`config.mk`:
```
export PLATFORM = asap7
export DESIGN_NAME = coreabc_ram_fifo_ctrl_flat
export DESIGN_NICKNAME = d
export VERILOG_FILES = /design/src/rtl/coreabc_ram_fifo_ctrl_if.sv /design/src/rtl/coreabc_ram_fifo_ctrl.sv /design/src/flat_wrapper.sv
export SDC_FILE = /design/constraint.sdc
export NUM_CORES = 1
export LEC_CHECK = 0
export ABC_AREA = 1
export CAP_MARGIN = 20
export CORE_MARGIN = 1
export CORE_UTILIZATION = 67
export CORNER = TC
export DETAILED_ROUTE_END_ITERATION = 7
export DONT_BUFFER_PORTS = 1
export MAX_ROUTING_LAYER = M5
export PLACE_DENSITY = 0.94
export SLEW_MARGIN = 10
export SYNTH_ARGS = -nofsm -noshare
export SYNTH_HDL_FRONTEND = slang
export SYNTH_SLANG_ARGS = --single-unit
export TNS_END_PERCENT = 1
```
`constraint.sdc`:
```
# times in ps, capacitances in fF
create_clock -name PCLK -period 660 [get_ports PCLK]
set_input_delay 132 -clock PCLK [delete_from_list [all_inputs] [get_ports PCLK]]
set_output_delay 132 -clock PCLK [all_outputs]
set_load 5 [all_outputs]
```
`src/rtl/coreabc_ram_fifo_ctrl_if.sv`:
```
// coreabc_ram_fifo_ctrl_if: client handshake, status and RAM port bundle for the 256x8 FIFO controller.
interface coreabc_ram_fifo_ctrl_if;
    logic       PUSH;
    logic [7:0] PUSH_DATA;
    logic       POP;
    logic [7:0] POP_DATA;
    logic       POP_VALID;
    logic       FULL;
    logic       EMPTY;
    logic       AFULL;
    logic       AEMPTY;
    logic [8:0] COUNT;
    logic       OVERFLOW;
    logic       UNDERFLOW;
    logic       ERR_CLR;
    logic       RAM_WEN;
    logic       RAM_REN;
    logic [7:0] RAM_WADDR;
    logic [7:0] RAM_RADDR;
    logic [7:0] RAM_WD;
    logic [7:0] RAM_RD;

    modport master (
        output PUSH, PUSH_DATA, POP, ERR_CLR,
        input  POP_DATA, POP_VALID, FULL, EMPTY, AFULL, AEMPTY, COUNT, OVERFLOW, UNDERFLOW
    );

    modport slave (
        input  PUSH, PUSH_DATA, POP, ERR_CLR, RAM_RD,
        output POP_DATA, POP_VALID, FULL, EMPTY, AFULL, AEMPTY, COUNT, OVERFLOW, UNDERFLOW,
        output RAM_WEN, RAM_REN, RAM_WADDR, RAM_RADDR, RAM_WD
    );
endinterface

```
`src/rtl/coreabc_ram_fifo_ctrl.sv`:
```
// coreabc_ram_fifo_ctrl: 256x8 FIFO controller driving the CoreABC dual-address RAM.
// Define COREABC_FIFO_STICKY_ERR_EN for sticky OVERFLOW/UNDERFLOW cleared by ERR_CLR.
module coreabc_ram_fifo_ctrl #(
    parameter int AFULL_THRESH  = 192,
    parameter int AEMPTY_THRESH = 64
) (
    input logic                    PCLK,
    input logic                    PRESETN,
    coreabc_ram_fifo_ctrl_if.slave bus
);
    localparam logic [8:0] afull_lvl  = 9'(AFULL_THRESH);
    localparam logic [8:0] aempty_lvl = 9'(AEMPTY_THRESH);

    logic [7:0] wptr, rptr;
    logic [8:0] count, count_nxt;
    logic       full, empty, afull, aempty;
    logic       pop_valid, overflow, underflow;
    logic       push_ok, pop_ok, push_rej, pop_rej;

    // Acceptance uses registered flags, so a full FIFO never writes the slot being read
    always_comb begin
        push_ok   = bus.PUSH & ~full;
        pop_ok    = bus.POP & ~empty;
        push_rej  = bus.PUSH & full;
        pop_rej   = bus.POP & empty;
        count_nxt = count + 9'(push_ok) - 9'(pop_ok);
    end

    assign bus.RAM_WEN   = push_ok;
    assign bus.RAM_WADDR = wptr;
    assign bus.RAM_WD    = bus.PUSH_DATA;
    assign bus.RAM_REN   = pop_ok;
    assign bus.RAM_RADDR = rptr;
    assign bus.POP_DATA  = bus.RAM_RD;
    assign bus.POP_VALID = pop_valid;
    assign bus.FULL      = full;
    assign bus.EMPTY     = empty;
    assign bus.AFULL     = afull;
    assign bus.AEMPTY    = aempty;
    assign bus.COUNT     = count;
    assign bus.OVERFLOW  = overflow;
    assign bus.UNDERFLOW = underflow;

`ifndef COREABC_FIFO_STICKY_ERR_EN
    logic unused_err_clr;
    assign unused_err_clr = bus.ERR_CLR;
`endif

    always_ff @(posedge PCLK) begin
        if (!PRESETN) begin
            wptr      <= '0;
            rptr      <= '0;
            count     <= '0;
            full      <= 1'b0;
            empty     <= 1'b1;
            afull     <= 1'b0;
            aempty    <= 1'b1;
            pop_valid <= 1'b0;
            overflow  <= 1'b0;
            underflow <= 1'b0;
        end else begin
            wptr      <= wptr + 8'(push_ok);
            rptr      <= rptr + 8'(pop_ok);
            count     <= count_nxt;
            full      <= count_nxt == 9'd256;
            empty     <= count_nxt == 9'd0;
            afull     <= count_nxt >= afull_lvl;
            aempty    <= count_nxt <= aempty_lvl;
            pop_valid <= pop_ok;
`ifdef COREABC_FIFO_STICKY_ERR_EN
            overflow  <= push_rej | (overflow & ~bus.ERR_CLR);
            underflow <= pop_rej | (underflow & ~bus.ERR_CLR);
`else
            overflow  <= push_rej;
            underflow <= pop_rej;
`endif
        end
    end
endmodule

```
`src/flat_wrapper.sv`:
```
// flat-port wrapper written by rule: the top's interface ports become plain ports
module coreabc_ram_fifo_ctrl_flat 
#(
    parameter int AFULL_THRESH  = 192,
    parameter int AEMPTY_THRESH = 64
)
  (PCLK, PRESETN, bus_PUSH, bus_PUSH_DATA, bus_POP, bus_ERR_CLR, bus_RAM_RD, bus_POP_DATA, bus_POP_VALID, bus_FULL, bus_EMPTY, bus_AFULL, bus_AEMPTY, bus_COUNT, bus_OVERFLOW, bus_UNDERFLOW, bus_RAM_WEN, bus_RAM_REN, bus_RAM_WADDR, bus_RAM_RADDR, bus_RAM_WD);
  coreabc_ram_fifo_ctrl_if bus_i ();
  input logic PCLK;
  input logic PRESETN;
  input wire logic [$bits(bus_i.PUSH)-1:0] bus_PUSH;
  input wire logic [$bits(bus_i.PUSH_DATA)-1:0] bus_PUSH_DATA;
  input wire logic [$bits(bus_i.POP)-1:0] bus_POP;
  input wire logic [$bits(bus_i.ERR_CLR)-1:0] bus_ERR_CLR;
  input wire logic [$bits(bus_i.RAM_RD)-1:0] bus_RAM_RD;
  output wire logic [$bits(bus_i.POP_DATA)-1:0] bus_POP_DATA;
  output wire logic [$bits(bus_i.POP_VALID)-1:0] bus_POP_VALID;
  output wire logic [$bits(bus_i.FULL)-1:0] bus_FULL;
  output wire logic [$bits(bus_i.EMPTY)-1:0] bus_EMPTY;
  output wire logic [$bits(bus_i.AFULL)-1:0] bus_AFULL;
  output wire logic [$bits(bus_i.AEMPTY)-1:0] bus_AEMPTY;
  output wire logic [$bits(bus_i.COUNT)-1:0] bus_COUNT;
  output wire logic [$bits(bus_i.OVERFLOW)-1:0] bus_OVERFLOW;
  output wire logic [$bits(bus_i.UNDERFLOW)-1:0] bus_UNDERFLOW;
  output wire logic [$bits(bus_i.RAM_WEN)-1:0] bus_RAM_WEN;
  output wire logic [$bits(bus_i.RAM_REN)-1:0] bus_RAM_REN;
  output wire logic [$bits(bus_i.RAM_WADDR)-1:0] bus_RAM_WADDR;
  output wire logic [$bits(bus_i.RAM_RADDR)-1:0] bus_RAM_RADDR;
  output wire logic [$bits(bus_i.RAM_WD)-1:0] bus_RAM_WD;
  assign bus_i.PUSH = bus_PUSH;
  assign bus_i.PUSH_DATA = bus_PUSH_DATA;
  assign bus_i.POP = bus_POP;
  assign bus_i.ERR_CLR = bus_ERR_CLR;
  assign bus_i.RAM_RD = bus_RAM_RD;
  assign bus_POP_DATA = bus_i.POP_DATA;
  assign bus_POP_VALID = bus_i.POP_VALID;
  assign bus_FULL = bus_i.FULL;
  assign bus_EMPTY = bus_i.EMPTY;
  assign bus_AFULL = bus_i.AFULL;
  assign bus_AEMPTY = bus_i.AEMPTY;
  assign bus_COUNT = bus_i.COUNT;
  assign bus_OVERFLOW = bus_i.OVERFLOW;
  assign bus_UNDERFLOW = bus_i.UNDERFLOW;
  assign bus_RAM_WEN = bus_i.RAM_WEN;
  assign bus_RAM_REN = bus_i.RAM_REN;
  assign bus_RAM_WADDR = bus_i.RAM_WADDR;
  assign bus_RAM_RADDR = bus_i.RAM_RADDR;
  assign bus_RAM_WD = bus_i.RAM_WD;
  coreabc_ram_fifo_ctrl #(.AFULL_THRESH(AFULL_THRESH), .AEMPTY_THRESH(AEMPTY_THRESH)) u_core (.PCLK(PCLK), .PRESETN(PRESETN), .bus(bus_i));
endmodule
```
# Word level (Yosys, flattened, before mapping)
# Cells that the tools add are included.
# word_totals
elab_cells,24
reg_bits,32
output_inout_bits,50
input_bits,21
# op_classes
n_reduce_logical,1
bitwise_logic,6
order_cmp,2
addsub,4
eq_ne,1
# ops
operator,n
8-bit by 1-bit adder with 8-bit output,2
9-bit by 1-bit adder with 9-bit output,1
"9-bit equality test, second input constant",1
"9-bit by 8-bit >= comparator with 1-bit output, second input constant",1
"9-bit by 7-bit <= comparator with 1-bit output, second input constant",1
9-bit logical NOT,1
9-bit by 1-bit subtractor with 9-bit output,1
1-bit AND,4
1-bit NOT,2

# Depth between registers and ports, before layout
# Gate-level depths: netlist of run 1.
# logic_depth
depth_word,5
mapped_depth,12
depth_no_buf,12

# Least setup slack after synthesis of run 1
# No wires, ideal clock.
# synth_timing
path_kind,input to register
start,in bus_POP
end,reg u_core.afull (netlist: u_core.bus.AFULL)
setup_ps,17.1
arrival_time_ps,369.0
setup_slack_ps,273.8
t_required_ps,642.9
n_path_buf,0
stages,10
path_cell_list,NAND3x2 > AOI21x1 > FAx1 > INVx1 > NAND2x1 > OAI21x1 > AOI21x1 > XOR2x2 > NOR2x1 > AO21x2
# synth_between
elab_chain_cells,3
# synth_rtl
element,line,text
"start, declared",flat_wrapper.sv:13,input wire logic [$bits(bus_i.POP)-1:0] bus_POP;
1-bit AND,coreabc_ram_fifo_ctrl.sv:23,pop_ok = bus.POP & ~empty;
9-bit by 1-bit subtractor with 9-bit output,coreabc_ram_fifo_ctrl.sv:26,count_nxt = count + 9'(push_ok) - 9'(pop_ok);
9-bit by 8-bit >= comparator with 1-bit output,coreabc_ram_fifo_ctrl.sv:67,afull <= count_nxt >= afull_lvl;
"end signal, assigned",coreabc_ram_fifo_ctrl.sv:67,
"end, declared",coreabc_ram_fifo_ctrl.sv:16,"logic full, empty, afull, aempty;"
# Every way passes these cells.
# A chain may end at the register's enable or synchronous reset.

# Worst setup path in the final report of run 1
# layout_timing
start,reg u_core.empty (netlist: u_core.bus.EMPTY)
end,reg u_core.afull (netlist: u_core.bus.AFULL)
# layout_between
elab_chain_cells,4
# layout_rtl
element,line,text
"start, declared",coreabc_ram_fifo_ctrl.sv:16,
"start signal, assigned",coreabc_ram_fifo_ctrl.sv:55,empty <= 1'b1;
"start signal, assigned",coreabc_ram_fifo_ctrl.sv:66,empty <= count_nxt == 9'd0;
1-bit NOT,coreabc_ram_fifo_ctrl.sv:23,
1-bit AND,coreabc_ram_fifo_ctrl.sv:23,
9-bit by 1-bit subtractor with 9-bit output,coreabc_ram_fifo_ctrl.sv:26,
9-bit by 8-bit >= comparator with 1-bit output,coreabc_ram_fifo_ctrl.sv:67,
# Every way passes these cells.

==> reports/qor.csv, run 1 <==
metric,value,unit
worst slew pin tran,96.3,ps
share of cells above drive strength 1,21.2,%
worst vdd rail ir drop,3.73,mV
GRT Residual Overflow,0,
Final min period,361,ps
synthesized area,26.8,µm²
Crit Path Max Fanout,6,
Final Cycle Share,54.7,%
Vias/cell,6.09,
placed insts,247,
worst stage delay on the critical path,79,ps
Worst path slowest cell,DFFHQNx1,
Layout Cells excl Fill,254,
Avg Inst Size Synth,0.120,µm²
postcts setup bufs,0,
Total Nets Final,230,
clock skew,4.33,ps
area used by multi-input combinational logic,13.7,µm²
Clock H-tree levels,2,
Root Driver,BUFx2,
Relative slew margins,69.9,%
first-pass GRT wire length,633,µm
Hold WC Path Type,reg -> reg,
CP Capture Type,flop,
via count,1547,
Routed WL,390,µm
cts bufs inserted,5,
worst path cell trace,NAND3x2 > AOI21x1 > FAx1 > INVx1 > NAND2x1 > OAI21x1 > AOI21x1 > XOR2x2 > NOR2x1 > AO21x2,
max-slew violation count,0,
fillers,200,
clock slew at reported path FFs,30,ps
TritonCTS Sinks,32,
setup violators final,0,
Max Freq,2770,MHz
Die Y,8.33,µm
boundary pin count,71,
# hold bufs at CTS,0,
first-pass iteration count of the detailed router,2,
Max Root-Sink Buffers,2,
Worst setup SP type,flop,
Setup CP Type,reg -> reg,
TNS Setup,0,ps
post-cts sizing count,0,
"commonest non-fill, non-tap cell in the layout",INVx1,
routed len/inst,1.54,µm
core area,38.9,µm²
Leakage Power,0.0203,µW
outcome,"finished, final reports clean",
pwr dens,10200,mW/mm²
vias in the first global route,1450,
syn nets,245,
initial DRC count,17,
Util after Layout,69.3,%
synthesis-to-finish area growth,0.597,%
RSZ-0062 raised after global routing,false,
DRC,0,
Total GRT Usage,9.71,%
Synth Warn #,1,
die area,69.3,µm²
CP Data Arrival Time,400,ps
"Seq/Total Area, Yosys",34.8,%
# port buffers,0,
register area,9.33,µm²
largest net degree at the start of global routing,19,
synth unique cells,24,
initial core utilization,68.9,%
Cells after Synth,223,
Clock Latency Late Sink,51,ps
Yosys reg bits,32,
DP Wirelength,314,µm
MaxCap Viol Count,0,
std cell rows,23,
"most used cell, CP",AOI21x1,
most frequent cells in the layout,"INVx1, DFFHQNx1, NOR2x1",
gpl congestion,0.518,
die width,8.33,µm
DRT antenna net count,0,
CTS tree,built,
# diodes,0,
"Req. time, crit path",699,ps
Final Hold Vio Count,0,
flip-flops by register name, summed over array words and instances, names as in the netlist:
register,cells
u_core.bus.EMPTY,1
u_core.bus.COUNT,9
u_core.bus.AFULL,1
u_core.bus.POP_VALID,1
u_core.bus.RAM_WADDR,8
u_core.bus.AEMPTY,1
u_core.bus.RAM_RADDR,8
u_core.bus.FULL,1
u_core.bus.OVERFLOW,1
u_core.bus.UNDERFLOW,1
layout make-up:
class | count | share of cell area, %
multi-input combinational | 124 | 50.7
sequential | 32 | 34.6
inverter | 45 | 7.35
tap | 46 | 4.97
clock buffer | 7 | 2.38
kinds of logic (layout without fill, tap and decap cells):
| kind of cell | count (synthesis) | in the layout | share of synthesized area [%] |
|---|---|---|---|
| AND/OR/NAND/NOR | 72 | 72 | 27.0 |
| buffers and inverters | 67 | 52 | 14.2 |
| AO/OA/AOI/OAI | 37 | 37 | 14.8 |
| flip-flops | 32 | 32 | 34.8 |
| XOR/XNOR | 14 | 14 | 8.43 |
| adder cells (fa/ha/maj) | 1 | 1 | 0.761 |
power breakdown:
| part | total [µW] | switching, µW | internal, µW |
|---|---|---|---|
| logic | 156 | 94.3 | 62.0 |
| registers | 84.6 | 11.5 | 73.2 |
| clock network | 34.4 | 18.8 | 15.5 |
stage by stage:
stage          setup WS (ps)  power [µW]  hold WS (ps)  instance area (µm²)
5_1_grt                  284         285          59.8                 27.0
6_report                 299         275          58.3                 27.0
4_1_cts                  299         277          58.8                 27.0
3_5_place_dp             253         244          59.7                 26.3
2_1_floorplan            274         245          57.7                 26.8
3_3_place_gp             256         243          58.6                 26.3
cell usage after synthesis (all sizes together):
cell | count | area [µm²]
INV | 45 | 1.98
DFFHQN | 32 | 9.33
NOR2 | 26 | 2.45
BUF | 22 | 1.82
NAND2 | 18 | 1.63
AND3 | 11 | 0.962
AOI21 | 11 | 1.28
OAI21 | 11 | 1.28
AND2 | 10 | 0.875
AO21 | 9 | 0.802
XOR2 | 8 | 1.28
OA21 | 6 | 0.612
XNOR2 | 6 | 0.977
NAND3 | 3 | 0.744
NOR3 | 3 | 0.481
FA | 1 | 0.204
OR3 | 1 | 0.0875
worst paths after layout:
check                                from  slack, ps  cells past startpoint                      end
setup reg to reg         u_core.bus.EMPTY        299                     10         u_core.bus.AFULL
hold / removal    u_core.bus.RAM_WADDR[7]         58                      1  u_core.bus.RAM_WADDR[7]
hold reg to reg   u_core.bus.RAM_WADDR[7]         58                      1  u_core.bus.RAM_WADDR[7]
setup / recovery         u_core.bus.EMPTY        299                     10         u_core.bus.AFULL
metal layers:
layer / GRT usage [%] / wire length, µm
M2: 14.8 / 139
M3: 13.4 / 167
M4: 5.00 / 57
M5: 3.72 / 26
M6: - / 0
M7: - / 0
worst max-delay path, delay by kind of cell, from the launching register on:
| family | cells | cell delay, ps |
|---|---|---|
| AOI/OAI and AO/OA | 4 | 92 |
| DFF | 1 | 79 |
| and+or+nand+nor | 3 | 76 |
| adders and majority gates | 1 | 39 |
| xor gates and xnor gates | 1 | 36 |
| buffers and inverters | 1 | 24 |
Note: power is estimated with default switching activity, not from simulation.
==> inputs of run 2 (changes only) <==
Settings changed: CORE_UTILIZATION 67 to 56, PLACE_DENSITY 0.94 to 0.85.
Clock period 660 ps to 316 ps, I/O delays scaled along.
==> run 2 against run 1 <==
The run now ends with negative setup slack unresolved. Worst setup slack worse by 310 ps. Register-to-register slack worse by 310 ps. Critical path type unchanged. Global-route usage is 1.1 points lower. Largest power group unchanged. Highest routed layer unchanged. Flip-flop and latch count stayed put. Clock skew is 0.74 ps higher. Hold slack worse by 53 ps. Cell count is 11% higher. Non-clock buffer count is 22 higher. Clock power is 120% higher.
==> reports/qor.csv, run 2 (synthesis results as in run 1) <==
metric,value,unit,change
min-delay src,bus_PUSH,,
core area,46.3,µm²,+19%
Power Total,621,µW,+130%
Net Switching,277,µW,+120%
Final Cycle Share,102,%,+47 points
outcome,"finished, violations left",,
reg2reg path depth,11,,+1
first-pass iteration count of the detailed router,2,,unchanged
first-pass GRT wire length,661,µm,+4.4%
GRT Residual Overflow,0,,unchanged
CP Capture Type,flop,,
Max Freq,3100,MHz,+12%
DRC,0,,unchanged
r2r setup slk,-7,ps,-306 ps
DP Wirelength,316,µm,+0.35%
gpl congestion,0.522,,+0.73%
vias in the first global route,1564,,+7.9%
sum of routed wire segments on M2,157,µm,+13%
Final min period,323,ps,-38.4 ps
initial core utilization,57.9,%,-11 points
fillers,265,,+33%
Clock Latency Late Sink,52,ps,about the same
cell depth of the worst hold path,1,,unchanged
M3 wire len,184,µm,+10%
worst reg2reg path startpoint,u_core.bus.COUNT[0],,
# diodes,0,,unchanged
worst slew pin tran,100,ps,+4.08 ps
"Req. time, crit path",365,ps,-333 ps
Final Worst Setup Slack,-6.52,ps,-306 ps
Min Hold Slack,4.98,ps,-53.4 ps
"commonest non-fill, non-tap cell in the layout",INVx1,,
Setup CP Type,reg -> reg,,
Root Driver,BUFx2,,
Hold WC Path Type,in -> reg,,
failing checks,negative setup slack,,
Worst setup SP type,flop,,
most frequent cells in the layout,"INVx1, DFFHQNx1, NOR2x1",,
Sw Ratio,44.7,%,-0.56 points
Total Nets Final,252,,+9.6%
routed len/inst,1.45,µm,-5.4%
CP Data Arrival Time,372,ps,-28 ps
RR Endpoint,u_core.bus.AFULL,,
Final Hold Vio Count,0,,unchanged
hold endpoint,u_core.bus.OVERFLOW,,
max-slew violation count,0,,unchanged
Setup WS pre-CTS,-10.1,ps,-263 ps
area post-placement,27.8,µm²,+5.4%
clock power share,12.1,%,-0.4 points
initial DRC count,15,,-2
TNS Setup,-11.9,ps,-11.9 ps
RSZ-0062 raised after global routing,true,,
clock slew at reported path FFs,32,ps,+3 ps
TritonCTS Sinks,32,,unchanged
internal power,343,µW,+130%
cts bufs inserted,5,,unchanged
DRT antenna net count,0,,unchanged
Die Y,8.92,µm,+7.1%
Clock H-tree levels,2,,unchanged
combinational power share,59.7,%,+2.9 points
sequential power share,28.1,%,-2.6 points
share of cells above drive strength 1,29.9,%,+8.7 points
# port buffers,0,,unchanged
CTS tree,built,,
Crit Path Max Fanout,3,,-3
Routed WL,408,µm,+4.6%
Relative slew margins,68.6,%,-1.3 points
Vias/cell,5.86,,-3.7%
worst vdd rail ir drop,4.64,mV,+25%
MaxCap Viol Count,0,,unchanged
Post-Layout Inst Area,29.2,µm²,+8.2%
boundary pin count,71,,unchanged
Total GRT Usage,8.60,%,-1.1 points
max reg flops,9,,unchanged
setup violators final,3,,+3
clock skew,5.07,ps,+0.742 ps
largest net degree at the start of global routing,19,,unchanged
synthesis-to-finish area growth,8.86,%,
Max Root-Sink Buffers,2,,unchanged
pwr dens,21300,mW/mm²,+110%
Leakage Power,0.0233,µW,+15%
die area,79.5,µm²,+15%
std cell rows,25,,+8.7%
top sig layer,M5,,
M4 WL,44,µm,-23%
via count,1648,,+6.5%
die width,8.92,µm,+7.1%
run 2: cell count changes in the layout (fill, tap and decap cells not counted):
cell and change:
NOR2x2 +1, NOR2x1 -1, INVx3 +1, BUFx2 +1
NAND2x1 -1, NAND2x2 +1, BUFx3 +21
run 2: metal layers:
| layer | vias up | global-route usage, % |
|---|---|---|
| M3 | 81 | 12.2 |
| M1 | 664 | - |
| M4 | 48 | 3.41 |
| M2 | 855 | 14.0 |
| M7 | - | - |
| M6 | 0 | - |
| M5 | 0 | 2.80 |
run 2: power by group through the flow:
stage	clock network [µW]	registers [µW]	logic, µW
2_1_floorplan	0	172	339
3_3_place_gp	0	180	351
3_5_place_dp	0	180	354
4_1_cts	77.1	175	358
5_1_grt	80.2	176	388
6_report	75.3	175	371
run 2: critical path: stages, from the launching register on:
cell and delay (ps):
DFFHQNx1 73, AOI21x1 20, INVx1 15, AOI21x1 20, FAx1 27, INVx1 21
NAND2x1 14, OAI21x1 25, AOI21x1 15, XOR2x2 44, NOR2x1 17, AO21x2 30
run 2: through the flow:
stage,util [%],cells
floorplan,-,223
global placement,60.0,266
detailed placement,60.0,266
CTS,62.1,277
global route,63.1,281
finish,63.1,281
run 2: worst max path at each step:
stage                        start                 to  cells past startpoint
2_1_floorplan     u_core.bus.EMPTY   u_core.bus.AFULL                     10
3_3_place_gp   u_core.bus.COUNT[0]   u_core.bus.EMPTY                     11
3_5_place_dp   u_core.bus.COUNT[0]  u_core.bus.AEMPTY                     11
4_1_cts        u_core.bus.COUNT[0]   u_core.bus.AFULL                     11
5_1_grt        u_core.bus.COUNT[0]   u_core.bus.AFULL                     11
6_report       u_core.bus.COUNT[0]   u_core.bus.AFULL                     11
run 2: cell type report:
cell class,instances,area (µm²),area share (%)
multi-input cells,124,13.8,47.3
flip-flops and latches,32,9.33,32.0
inverters,45,1.98,6.79
repair buffers,22,1.91,6.54
well taps,50,1.46,4.99
clock buffers,7,0.642,2.20
clock inverters,1,0.0729,0.250
run 2: repair_timing:
| item | CTS | global route |
|---|---|---|
| endpoints found under the setup margin | 5 | 5 |
| cloned | 0 | 0 |
| pin swaps | 7 | 7 |
| resized for setup | 0 | 2 |
| endpoints found under the hold margin | 2 | 2 |
| setup buffers | 3 | 3 |
